### config.mk
export PLATFORM = asap7
export DESIGN_NAME = set_circle_counter
export DESIGN_NICKNAME = d
export VERILOG_FILES = /design/src/rtl/set_pkg.sv /design/src/rtl/set_in_circle.sv /design/src/rtl/set_circle_counter.sv
export SDC_FILE = /design/constraint.sdc
export NUM_CORES = 1
export LEC_CHECK = 0
export BUFFER_PORTS_ARGS = -buffer_cell BUFx3_ASAP7_75t_R
export CAP_MARGIN = 20
export CORE_ASPECT_RATIO = 1.1
export CORE_MARGIN = 1
export CORE_UTILIZATION = 50
export CORNER = TC
export DETAILED_ROUTE_END_ITERATION = 8
export PLACE_DENSITY = 0.72
export SYNTH_ARGS = -nofsm -noshare
export SYNTH_HDL_FRONTEND = slang
export SYNTH_SLANG_ARGS = --single-unit
### constraint.sdc
# times in ps, capacitances in fF
create_clock -name clk -period 1110 [get_ports clk]
set_input_delay 166.5 -clock clk [delete_from_list [all_inputs] [get_ports clk]]
set_output_delay 166.5 -clock clk [all_outputs]
set_load 5 [all_outputs]
### src/rtl/set_pkg.sv
// set_pkg: mode encodings, FSM states and operand field positions shared by set_circle_counter.
package set_pkg;
    localparam logic [1:0] MODE_A   = 2'b00;
    localparam logic [1:0] MODE_AND = 2'b01;
    localparam logic [1:0] MODE_XOR = 2'b10;
    localparam logic [1:0] MODE_TWO = 2'b11;

    typedef enum logic [1:0] {IDLE, SCAN, DONE} state_e;

    localparam int FW         = 4;
    localparam int CEN_X_MSB  = 23;
    localparam int CEN_Y_MSB  = 19;
    localparam int CEN_STRIDE = 8;
    localparam int RAD_MSB    = 11;
    localparam int RAD_STRIDE = 4;

    // hit[0]=A, hit[1]=B, hit[2]=C
    function automatic logic qualify(input logic [1:0] m, input logic [2:0] hit);
        return m == MODE_A   ? hit[0] :
               m == MODE_AND ? hit[0] & hit[1] :
               m == MODE_XOR ? hit[0] ^ hit[1] :
               (hit[0] & hit[1] & ~hit[2]) | (hit[0] & ~hit[1] & hit[2]) | (~hit[0] & hit[1] & hit[2]);
    endfunction
endpackage

### src/rtl/set_in_circle.sv
// set_in_circle: combinational test of whether lattice point (x,y) lies inside or on a circle.
module set_in_circle (
    input  logic [3:0] x_i,
    input  logic [3:0] y_i,
    input  logic [3:0] xc_i,
    input  logic [3:0] yc_i,
    input  logic [3:0] r_i,
    output logic       inside_o
);
    logic signed [4:0] dx, dy;
    logic [3:0] ax, ay;
    logic [7:0] sx, sy, r2;
    assign dx = $signed({1'b0, x_i}) - $signed({1'b0, xc_i});
    assign dy = $signed({1'b0, y_i}) - $signed({1'b0, yc_i});
    // squaring the magnitude keeps the products unsigned and 8 bits wide
    assign ax = dx[4] ? 4'(-dx) : dx[3:0];
    assign ay = dy[4] ? 4'(-dy) : dy[3:0];
    assign sx = {4'b0, ax} * {4'b0, ax};
    assign sy = {4'b0, ay} * {4'b0, ay};
    assign r2 = {4'b0, r_i} * {4'b0, r_i};
    assign inside_o = ({1'b0, sx} + {1'b0, sy}) <= {1'b0, r2};
endmodule

### src/rtl/set_circle_counter.sv
// set_circle_counter: scans a GRIDxGRID lattice and counts points meeting a three-circle set condition.
// Define SET_DUAL_POINT_EN to evaluate two adjacent points per clock (GRID must be even).
module set_circle_counter
    import set_pkg::*;
#(
    parameter int GRID = 8
) (
    input  logic        clk,
    input  logic        rst,
    input  logic        en,
    input  logic [23:0] central,
    input  logic [11:0] radius,
    input  logic [1:0]  mode,
    output logic        busy,
    output logic        valid,
    output logic [7:0]  candidate
);
    localparam logic [3:0] G = 4'(GRID);

    state_e      state_q;
    logic [3:0]  x_q, y_q;
    logic [7:0]  cnt_q, cand_q;
    logic [23:0] cen_q;
    logic [11:0] rad_q;
    logic [1:0]  mode_q;
    logic        busy_q, valid_q;
    logic [2:0]  hit0;
    logic [1:0]  inc_d;
    logic [3:0]  x_step_d;
    logic        row_end_d, last_d;

    for (genvar k = 0; k < 3; k++) begin : g_pt0
        set_in_circle u_pt0 (
            .x_i     (x_q),
            .y_i     (y_q),
            .xc_i    (cen_q[CEN_X_MSB - CEN_STRIDE*k -: FW]),
            .yc_i    (cen_q[CEN_Y_MSB - CEN_STRIDE*k -: FW]),
            .r_i     (rad_q[RAD_MSB - RAD_STRIDE*k -: FW]),
            .inside_o(hit0[k])
        );
    end

`ifdef SET_DUAL_POINT_EN
    logic [2:0] hit1;
    logic [3:0] x1;
    assign x1 = x_q + 4'd1;
    for (genvar k = 0; k < 3; k++) begin : g_pt1
        set_in_circle u_pt1 (
            .x_i     (x1),
            .y_i     (y_q),
            .xc_i    (cen_q[CEN_X_MSB - CEN_STRIDE*k -: FW]),
            .yc_i    (cen_q[CEN_Y_MSB - CEN_STRIDE*k -: FW]),
            .r_i     (rad_q[RAD_MSB - RAD_STRIDE*k -: FW]),
            .inside_o(hit1[k])
        );
    end
    assign inc_d     = {1'b0, qualify(mode_q, hit0)} + {1'b0, qualify(mode_q, hit1)};
    assign row_end_d = x1 == G;
    assign x_step_d  = 4'd2;
`else
    assign inc_d     = {1'b0, qualify(mode_q, hit0)};
    assign row_end_d = x_q == G;
    assign x_step_d  = 4'd1;
`endif
    assign last_d = row_end_d && y_q == G;

    always_ff @(posedge clk) begin
        if (!rst) begin
            state_q <= IDLE;
            busy_q  <= 1'b0;
            valid_q <= 1'b0;
            cand_q  <= 8'd0;
            cnt_q   <= 8'd0;
            x_q     <= 4'd1;
            y_q     <= 4'd1;
            cen_q   <= 24'd0;
            rad_q   <= 12'd0;
            mode_q  <= MODE_A;
        end else begin
            case (state_q)
                IDLE: if (en) begin
                    cen_q   <= central;
                    rad_q   <= radius;
                    mode_q  <= mode;
                    cnt_q   <= 8'd0;
                    x_q     <= 4'd1;
                    y_q     <= 4'd1;
                    busy_q  <= 1'b1;
                    state_q <= SCAN;
                end
                SCAN: begin
                    cnt_q <= cnt_q + {6'b0, inc_d};
                    if (last_d) state_q <= DONE;
                    x_q <= row_end_d ? 4'd1 : x_q + x_step_d;
                    y_q <= row_end_d ? y_q + 4'd1 : y_q;
                end
                DONE: if (!valid_q) begin
                    valid_q <= 1'b1;
                    cand_q  <= cnt_q;
                end else begin
                    valid_q <= 1'b0;
                    busy_q  <= 1'b0;
                    state_q <= IDLE;
                end
                default: state_q <= IDLE;
            endcase
        end
    end

    assign busy      = busy_q;
    assign valid     = valid_q;
    assign candidate = cand_q;
endmodule

## Yosys cells after proc, flatten, opt, wreduce, memory -nomap -nowiden

Index checks and enable logic that the tools add are counted.

| storage, ports and cells | value |
|---|---|
| input port bits | 41 |
| bits in registers | 66 |

| cells by class | value |
|---|---|
| reduce and logical (&&, ||, !) cells | 11 |
| equality and inequality tests | 10 |
| $lt $le $gt $ge | 3 |
| add/sub/neg operators | 18 |
| bitwise operators | 13 |
| multiplexer cells | 24 |
| $mul | 9 |

Operators by type and width:

| kind | count |
|---|---|
| $mul 4x4->8 | 9 |
| $mux 4 | 9 |
| $sub 4x4->5 | 6 |
| $add 8x8->9 | 3 |
| $le 9x8->1 | 3 |
| $neg 4->4 | 6 |
| $pmux 4 s2 | 2 |
| $pmux 8 s2 | 1 |
| $reduce_and 3->1 | 3 |
| $add 4x1->4 const B | 2 |
| $add 8x1->8 | 1 |
| $eq 4x4->1 const B | 2 |
| $mux 8 | 1 |
| $ne 2x2->1 const B | 4 |
| $and 1x1->1 | 6 |
| $mux 1 | 6 |
| $mux 2 | 3 |
| $pmux 2 s3 | 1 |
| $reduce_and 2->1 | 3 |
| $eq 2x1->1 const B | 2 |
| $eq 2x2->1 const B | 2 |
| $logic_not 2->1 | 2 |
| $not 1->1 | 4 |
| $reduce_bool 2->1 | 2 |
| 4 further kinds | 5 |

## Depth between registers and ports, before layout

Gate-level depths: netlist of run 1.

| depth | value |
|---|---|
| depth in word-level cells | 16 |
| mapped depth | 35 |

## By module

From an unflattened synthesis of run 1, not the netlist that was laid out.

| second synthesis, totals | value |
|---|---|
| cell total of the unflattened synthesis | 885 |
| area, all modules | 104.524 um2 |

Modules (own cells, without submodules):

| module | instances | sequential area each (um2) | cells each | area each (um2) |
|---|---|---|---|---|
| set_circle_counter | 1 | 19.246 | 343 | 42.821 |
| set_in_circle at g_pt0[0].u_pt0 ... | 2 | 0.000 | 179 | 20.558 |
| set_in_circle at g_pt0[1].u_pt0 | 1 | 0.000 | 184 | 20.587 |

## Worst setup path after synthesis of run 1

No wires, ideal clock.

| timing path | value |
|---|---|
| path kind | register to register |
| start | reg y_q[0] |
| end | reg cnt_q[7] |
| data arrival time | 1081.5 ps |
| period minus slack after synthesis | 1102.9 ps |
| cell stages (with the launch flop) | 35 |
| setup time | 21.4 ps |
| data required time | 1088.6 ps |
| path buffers | 2 |
| path slack | 7.1 ps |
| cells stage by stage | DFFHQNx1 -> BUFx3 -> BUFx2 -> NAND2x1 -> FAx1 -> INVx1 -> FAx1 -> AO32x1 -> AO21x1 -> XNOR2x2 -> NOR2x1 -> FAx1 -> XNOR2x2 -> FAx1 -> INVx1 -> FAx1 -> INVx1 -> AND2x2 -> FAx1 -> INVx1 -> FAx1 -> INVx1 -> FAx1 -> INVx1 -> AO21x1 -> AOI21x1 -> AO21x1 -> AO32x1 -> OA33x2 -> OAI21x1 -> XNOR2x1 -> OR3x1 -> AO31x2 -> OR5x1 -> NAND3x1 |

| on the way | value |
|---|---|
| word-level cells in the longest chain between the ends | 16 |
| elaborated cells on any way between the ends | 35 |
| classes of those cells | add/sub (10); mul (3); order compare (3); mux (7); bitwise (12) |

RTL lines:

| what | RTL line | RTL |
|---|---|---|
| start, declared | set_circle_counter.sv:21 | `logic [3:0] x_q, y_q;` |
| start signal, assigned | set_circle_counter.sv:95 | `y_q <= row_end_d ? y_q + 4'd1 : y_q;` |
| $sub 4x4->5 | set_in_circle.sv:14 | `assign dy = $signed({1'b0, y_i}) - $signed({1'b0, yc_i});` |
| $neg 4->4 | set_in_circle.sv:17 | `assign ay = dy[4] ? 4'(-dy) : dy[3:0];` |
| $mux 4 | set_in_circle.sv:17 |  |
| $mul 4x4->8 | set_in_circle.sv:19 | `assign sy = {4'b0, ay} * {4'b0, ay};` |
| $add 8x8->9 | set_in_circle.sv:21 | `assign inside_o = ({1'b0, sx} + {1'b0, sy}) <= {1'b0, r2};` |
| $le 9x8->1 | set_in_circle.sv:21 |  |
| $not 1->1 | set_pkg.sv:22 | `(hit[0] & hit[1] & ~hit[2]) \| (hit[0] & ~hit[1] & hit[2]) \| (~hit[0] & hit[1] & hit[2]);` |
| $and 1x1->1 (2 in series) | set_pkg.sv:22 |  |
| $or 1x1->1 (2 in series) | set_pkg.sv:22 |  |
| $mux 1 | set_pkg.sv:21 | `m == MODE_XOR ? hit[0] ^ hit[1] :` |
| $mux 1 | set_pkg.sv:20 | `m == MODE_AND ? hit[0] & hit[1] :` |
| $mux 1 * | set_pkg.sv:19 | `return m == MODE_A ? hit[0] :` |
| $add 8x1->8 * | set_circle_counter.sv:92 | `cnt_q <= cnt_q + {6'b0, inc_d};` |
| $pmux 8 s2 * | set_circle_counter.sv:80 | `case (state_q)` |
| end signal, assigned | set_circle_counter.sv:92 |  |
| end, declared | set_circle_counter.sv:22 | `logic [7:0] cnt_q, cand_q;` |

Every way passes the cells marked *; elsewhere a longest branch is shown, timed or not.
A chain may end at the register's enable or synchronous reset.

## Worst setup path in the final report of run 1

| timing path | value |
|---|---|
| start | reg cen_q[8] |
| end | reg cnt_q[6] |

| on the way | value |
|---|---|
| word-level cells in the longest chain between the ends | 16 |
| elaborated cells on any way between the ends | 21 |
| classes of those cells | add/sub (4); mul (1); order compare (1); mux (5); bitwise (10) |

RTL lines:

| what | RTL line | RTL |
|---|---|---|
| start, declared | set_circle_counter.sv:23 | `logic [23:0] cen_q;` |
| start signal, assigned | set_circle_counter.sv:82 | `cen_q <= central;` |
| $sub 4x4->5 * | set_in_circle.sv:14 |  |
| $neg 4->4 | set_in_circle.sv:17 |  |
| $mux 4 * | set_in_circle.sv:17 |  |
| $mul 4x4->8 * | set_in_circle.sv:19 |  |
| $add 8x8->9 * | set_in_circle.sv:21 |  |
| $le 9x8->1 * | set_in_circle.sv:21 |  |
| $not 1->1 | set_pkg.sv:22 |  |
| $and 1x1->1 (2 in series) | set_pkg.sv:22 |  |
| $or 1x1->1 (2 in series) | set_pkg.sv:22 |  |
| $mux 1 | set_pkg.sv:21 |  |
| $mux 1 * | set_pkg.sv:20 |  |
| $mux 1 * | set_pkg.sv:19 |  |
| $add 8x1->8 * | set_circle_counter.sv:92 |  |
| $pmux 8 s2 * | set_circle_counter.sv:80 |  |

Marked as above.

==> results_dict.tcl, run 1 <==
set metrics [dict create \
    grt.total_usage_pct 9.118 \
    postRouteWirelength_um 1951 \
    ant_nets 0 \
    syn_inst 827 \
    hold_viol_final 0 \
    path_max_fanout 7 \
    first_pass_iters 4 \
    area_growth_pct 9.954 \
    die_y_um 16.76 \
    fin_crit_ps 1075 \
    path_class "register to register" \
    grt_max_degree 68 \
    gr-usage-m3_pct 18.49 \
    ctsHoldBuffers 0 \
    synth_seq_area_share_pct 19.44 \
    fin_crit_sh_pct 96.86 \
    route.detailed.wl_per_inst_um 1.953 \
    dieWidth_um 15.42 \
    gp_congestion 0.5967 \
    io_buffers 50 \
    synth_fp_nets 910 \
    multi_input_area_sq_um 71.53 \
    use_m2_pct 22.23 \
    via_per_inst 7.352 \
    cpPeakStageDelay_ps 72 \
    maxCapViolations 0 \
    cts_root_buffer "BUFx4" \
    fin_worst_skew_ps 4.467 \
    critPathCaptureType "register" \
    vias 7345 \
    cp_data_required_time_ps 1158 \
    worst_pin_slew_ps 207.8 \
    fin_nets 969 \
    drive_gt1_share_pct 41.19 \
    hp-class "register to register" \
    regArea_sq_um 19.25 \
    grt_pass1_wl_um 3158 \
    grtUsagem4_pct 1.709 \
    synth_cell_types 42 \
    synthArstFlopShare_pct 0 \
    grt-ovfl-total 0 \
    outcome "finished, final reports clean" \
    tritoncts_num_sinks 66 \
    clockBufferDepth 2 \
    relSlewSlack_pct 35.07 \
    critPathTopFamily "adder cells" \
    setup_slack_ps 34.82 \
    max_freq_mhz 930.1 \
    path_buf_inv 10 \
    crit_slowest_cell "FAx1" \
    ys_ff_latch 66 \
    dpl.hpwl_um 1479 \
    arrival_ps 1123 \
    die_area_sq_um 258.4 \
    ys.flop_type "DFFHQNx1" \
    start_kind "register" \
    numCtsBuffers 9 \
    antenna_cells 0 \
    nFillCells 1033 \
    drtIter0Drc 194 \
    wl_m3_um 971 \
    gr-max-usage-layer "M2" \
    finalSetupViolations 0 \
    pre_cts_ws_ps 1.233 \
    num_rows 54 \
    h-tree-depth 3 \
    io_pins 51 \
    clk_pin_slew_ps 24 \
    ys_warn_count 1 \
    initial_core_util_pct 50.91 \
    wl_m2_um 791 \
    m4WireLength_um 156 \
    syn_area_sq_um 99.01 \
    drv_slew 0 \
    core_sq_um 194.5 \
    grt_pass1_vias 6705 \
    drc_errors 0 \
    insertion_delay_ps 64 \
    tritoncts "done" \
    cpMostUsedCell "INVx1" \
    syn_area_per_cell_sq_um 0.1197 \
]
==> stage by stage <==
stage	instances	utilization (%)	instance area, sq um	hold WS, ps	TNS [ps]
after floorplan	827	-	99.01	71.25	0
after global placement	964	54.00	105.0	76.01	0
after detailed placement	964	54.00	105.0	74.11	0
after CTS	981	55.08	107.1	75.52	0
after global routing	999	55.98	108.9	77.78	-37.28
final	999	55.98	108.9	75.44	0
==> cell usage after synthesis (11+ instances only) <==
cell	count	area, sq um
NOR2x1	33	2.887
XNOR2x2	59	9.462
OAI21x1	17	1.983
OA21x2	21	2.143
FAx1	42	8.573
AOI21x1	15	1.750
XOR2x2	18	2.887
BUFx2	33	2.406
AND3x1	28	2.449
AO21x1	74	6.474
MAJx2	11	1.443
OR2x2	11	0.9623
AND2x2	47	4.112
NAND2x1	61	5.336
DFFHQNx1	66	19.25
OR3x1	21	1.837
INVx1	114	4.986
OA211x2	78	9.098
==> cells by family after synthesis <==
kind of cell | share of synthesized area [%]
flip-flops | 19.44
AND/OR/NAND/NOR | 20.63
adder cells (fa/ha/maj) | 10.12
buffers and inverters | 8.379
XOR/XNOR | 13.18
AO/OA/AOI/OAI | 28.26
==> cell type report <==
cell class,count,share of cell area [%]
timing repair buffer,86,7.018
inverter,118,4.848
sequential,66,17.68
clock buffer,12,1.540
tap,108,2.893
clock inverter,4,0.3214
multi-input combinational,605,65.70
==> routing by layer <==
layer,vias to the layer above,part of all wire (%)
M1,2845,-
M2,4095,41
M3,373,50
M4,32,8.0
M5,0,1.6
M6,0,0
M7,-,0
==> what timing repair did <==
action,4_1_cts,5_1_grt
pin swaps,1,15
resized for setup,0,1
endpoints found under the setup margin,1,8
setup buffers,1,18
==> cell usage in the layout, fill, tap and decap left out, types with 5 or more instances in the layout <==
| cell type | Yosys | final |
|---|---|---|
| FAx1 | 42 | 42 |
| NOR2x1 | 33 | 32 |
| AOI21x1 | 15 | 15 |
| NAND2x1 | 61 | 61 |
| OR4x1 | 7 | 7 |
| AND2x2 | 47 | 47 |
| BUFx4 | 0 | 9 |
| AO221x1 | 6 | 6 |
| OA211x2 | 78 | 78 |
| OA21x2 | 21 | 21 |
| OAI21x1 | 17 | 17 |
| AND4x1 | 8 | 8 |
| AO32x1 | 7 | 7 |
| DFFHQNx1 | 66 | 66 |
| INVx1 | 114 | 114 |
| AO22x1 | 9 | 9 |
| AO21x1 | 74 | 74 |
| AO31x2 | 5 | 5 |
| OR2x2 | 11 | 11 |
| XNOR2x2 | 59 | 59 |
| XOR2x2 | 18 | 18 |
| MAJx2 | 11 | 11 |
| OR3x1 | 21 | 21 |
| BUFx3 | 2 | 84 |
| AND3x1 | 28 | 28 |
==> worst register-to-register path, delay by kind of cell (launching register included) <==
family | cells | stage delay (ps)
buf+inv | 10 | 196
flops | 1 | 58
compound gates | 10 | 262
xor+xnor | 4 | 122
simple gates | 5 | 133
fa+ha+maj | 7 | 290
==> sequential cells by signal, summed over array words and instances (netlist names), 2 cells and up <==
name and flops:
x_q 4, state_q 2, cen_q 24, rad_q 12, cnt_q 8, y_q 4
mode_q 2, candidate 8
==> final timing paths <==
| kind | start | end | slack (ps) | cells past startpoint |
|---|---|---|---|---|
| setup / recovery | cen_q[8]$_SDFFE_PN0P_ | cnt_q[6]$_SDFFE_PN0P_ | 35 | 36 |
| hold / removal | cnt_q[7]$_SDFFE_PN0P_ | cnt_q[7]$_SDFFE_PN0P_ | 75 | 2 |
| setup reg to reg | cen_q[8]$_SDFFE_PN0P_ | cnt_q[6]$_SDFFE_PN0P_ | 35 | 36 |
| hold reg to reg | cnt_q[7]$_SDFFE_PN0P_ | cnt_q[7]$_SDFFE_PN0P_ | 75 | 2 |
Power of run 1 is not shown: default switching activity piles up to over one toggle a cycle in this logic, so the estimate is an artifact.
==> run 2, diff against run 1 <==
--- a/config.mk
+++ b/config.mk
@@ -5,6 +5,7 @@
 export SDC_FILE = /design/constraint.sdc
 export NUM_CORES = 1
 export LEC_CHECK = 0
+export ABC_AREA = 1
 export BUFFER_PORTS_ARGS = -buffer_cell BUFx3_ASAP7_75t_R
 export CAP_MARGIN = 20
 export CORE_ASPECT_RATIO = 1.1
==> run 2 against run 1 <==
Effect of this change: non-clock buffer count down 20; routed wire length shrank 10%; final cell count is 0.30% higher.
==> results_dict.tcl, run 2 <==
set metrics [dict create \
    relSlewSlack_pct 34.44 \
    outcome "finished, final reports clean" \
    nFillCells 1044 \
    instances_no_fill 1002 \
    ant_nets 0 \
    drc_errors 0 \
    hold_viol_final 0 \
    maxCapViolations 0 \
    final_cell_mix "153 x INVx1, 95 x OA21x2, 67 x NOR2x1, 67 x NAND2x1" \
    syn_inst 837 \
    dieWidth_um 15.31 \
    synth_seq_area_share_pct 19.75 \
    h-tree-depth 3 \
    critPathTopFamily "adder cells" \
    hold_slack_ps 52.31 \
    worst_pin_slew_ps 209.8 \
    route.detailed.wl_per_inst_um 1.747 \
    yosys.area.top_type "DFFHQNx1" \
    grt-ovfl-total 0 \
    crit_cells 33 \
    grt.total_usage_pct 8.811 \
    clockBufferDepth 2 \
    path_max_fanout 6 \
    ys_ff_latch 66 \
    vias 6568 \
    die_y_um 16.64 \
    insertion_delay_ps 65 \
    cts_root_buffer "BUFx4" \
    gp_congestion 0.5591 \
    numCtsBuffers 9 \
    reg.largest.list "cen_q (24), rad_q (12)" \
    cpMostUsedCell "FAx1" \
    tritoncts "done" \
    ctsResizeCount 0 \
    via_per_inst 6.555 \
    finalSetupViolations 0 \
    mostFrequentLayoutCell "INVx1" \
    yosysMostFrequentCell "INVx1" \
    first_pass_iters 4 \
    worstHoldPathCells 1 \
    crit_slowest_cell "FAx1" \
    postRouteWirelength_um 1750 \
    setup_slack_ps 54.42 \
    drive_gt1_share_pct 34.15 \
    fin_nets 974 \
    grt_pass1_wl_um 2921 \
    grt_pass1_vias 6457 \
    drv_slew 0 \
    wl_m3_um 934 \
    start_kind "register" \
    synthArstFlopShare_pct 0 \
    dpl.hpwl_um 1392 \
    largest_reg_flops 24 \
    cp_data_required_time_ps 1162 \
    critPathCaptureType "register" \
    rsz0062_at_grt "no" \
    cpPeakStageDelay_ps 61 \
    synth_cell_types 41 \
    io_buffers 50 \
    pre_cts_ws_ps -5.571 \
    ys.flop_type "DFFHQNx1" \
    num_rows 53 \
    tritoncts_num_sinks 66 \
    wl_m2_um 662 \
    rr_worst_depth 33 \
    initial_core_util_pct 51.27 \
    path_buf_inv 9 \
    ys_warn_count 1 \
    drtIter0Drc 104 \
    syn_area_per_cell_sq_um 0.1164 \
    dp_cells 979 \
    hp-class "register to register" \
    area_growth_pct 9.350 \
    m4WireLength_um 106 \
    arrival_ps 1107 \
    synth_fp_nets 920 \
    io_pins 51 \
    max_freq_mhz 947.3 \
    die_area_sq_um 254.8 \
    core_sq_um 190.1 \
    clk_pin_slew_ps 25 \
    path_class "register to register" \
    regMostFlops "cen_q" \
    ys_top_cells_by_area "DFFHQNx1 20%, OA21x2 9.9%, FAx1 8.8%" \
    synth_commonest_cells "154 x INVx1, 95 x OA21x2, 67 x NAND2x1, 67 x NOR2x1, 66 x DFFHQNx1" \
    fin_crit_ps 1056 \
    syn_area_sq_um 97.45 \
    grt_max_degree 50 \
    fin_crit_sh_pct 95.10 \
    fin_setup_tns_ps 0 \
    antenna_cells 0 \
    yosys.area.top_type_share_pct 19.75 \
    fin_worst_skew_ps 4.037 \
]
[run 2: timing repair]
item | in CTS | in global routing
setup endpoints to repair | 8 | 8
pin swaps | 1 | 4
hold buffers | 0 | 0
setup buffers | 2 | 5
cloned | 0 | 0
[run 2: per-layer routing]
metal | vias up | GRT usage, % | share of wire (%)
M7 | - | 0 | 0
M6 | 0 | 0 | 0
M5 | 0 | 2.506 | 2.7
M4 | 47 | 1.761 | 6.1
M3 | 218 | 19.04 | 53
M2 | 3622 | 19.31 | 38
M1 | 2681 | - | -
[run 2: worst paths after layout]
kind,slack [ps],to,start
worst max-delay path,54,cnt_q[5]$_SDFFE_PN0P_,x_q[1]$_SDFFE_PN0P_
worst max register to register,54,cnt_q[5]$_SDFFE_PN0P_,x_q[1]$_SDFFE_PN0P_
worst min register to register,52,candidate[2]$_SDFFE_PN0P_,candidate[2]$_SDFFE_PN0P_
worst min-delay path,52,candidate[2]$_SDFFE_PN0P_,candidate[2]$_SDFFE_PN0P_
[run 2: logic make-up after synthesis]
logic type,Yosys count,synth area share (%)
AND/OR/NAND/NOR,224,22.11
flip-flops,66,19.75
AO/OA/AOI/OAI,244,27.26
buffers and inverters,184,9.530
XOR/XNOR,71,11.74
adder cells (fa/ha/maj),48,9.605
[run 2: area by class of cell]
cell class | instances | area (sq um) | area share, %
clock buffer | 13 | 2.027 | 1.902
clock inverter | 3 | 0.2770 | 0.2600
inverter | 161 | 7.232 | 6.786
multi-input combinational | 587 | 68.92 | 64.67
sequential | 66 | 19.25 | 18.06
tap | 106 | 3.091 | 2.901
timing repair buffer | 66 | 5.774 | 5.418
[run 2: per-stage QoR]
step                area, sq um  utilization, %
floorplan                 97.45               -
global placement          103.6           54.53
detailed placement        103.6           54.53
CTS                       106.1           55.83
global route              106.6           56.06
finish                    106.6           56.06
[run 2: worst reg2reg max path, delay by kind of cell, from the launching register on]
| kind | cells | stage delay (ps) |
|---|---|---|
| fa+ha+maj | 8 | 394 |
| compound gates | 8 | 176 |
| flops | 1 | 58 |
| xor+xnor | 2 | 61 |
| simple gates | 6 | 155 |
| buf+inv | 9 | 200 |
Power of run 2 is left out for the same reason.
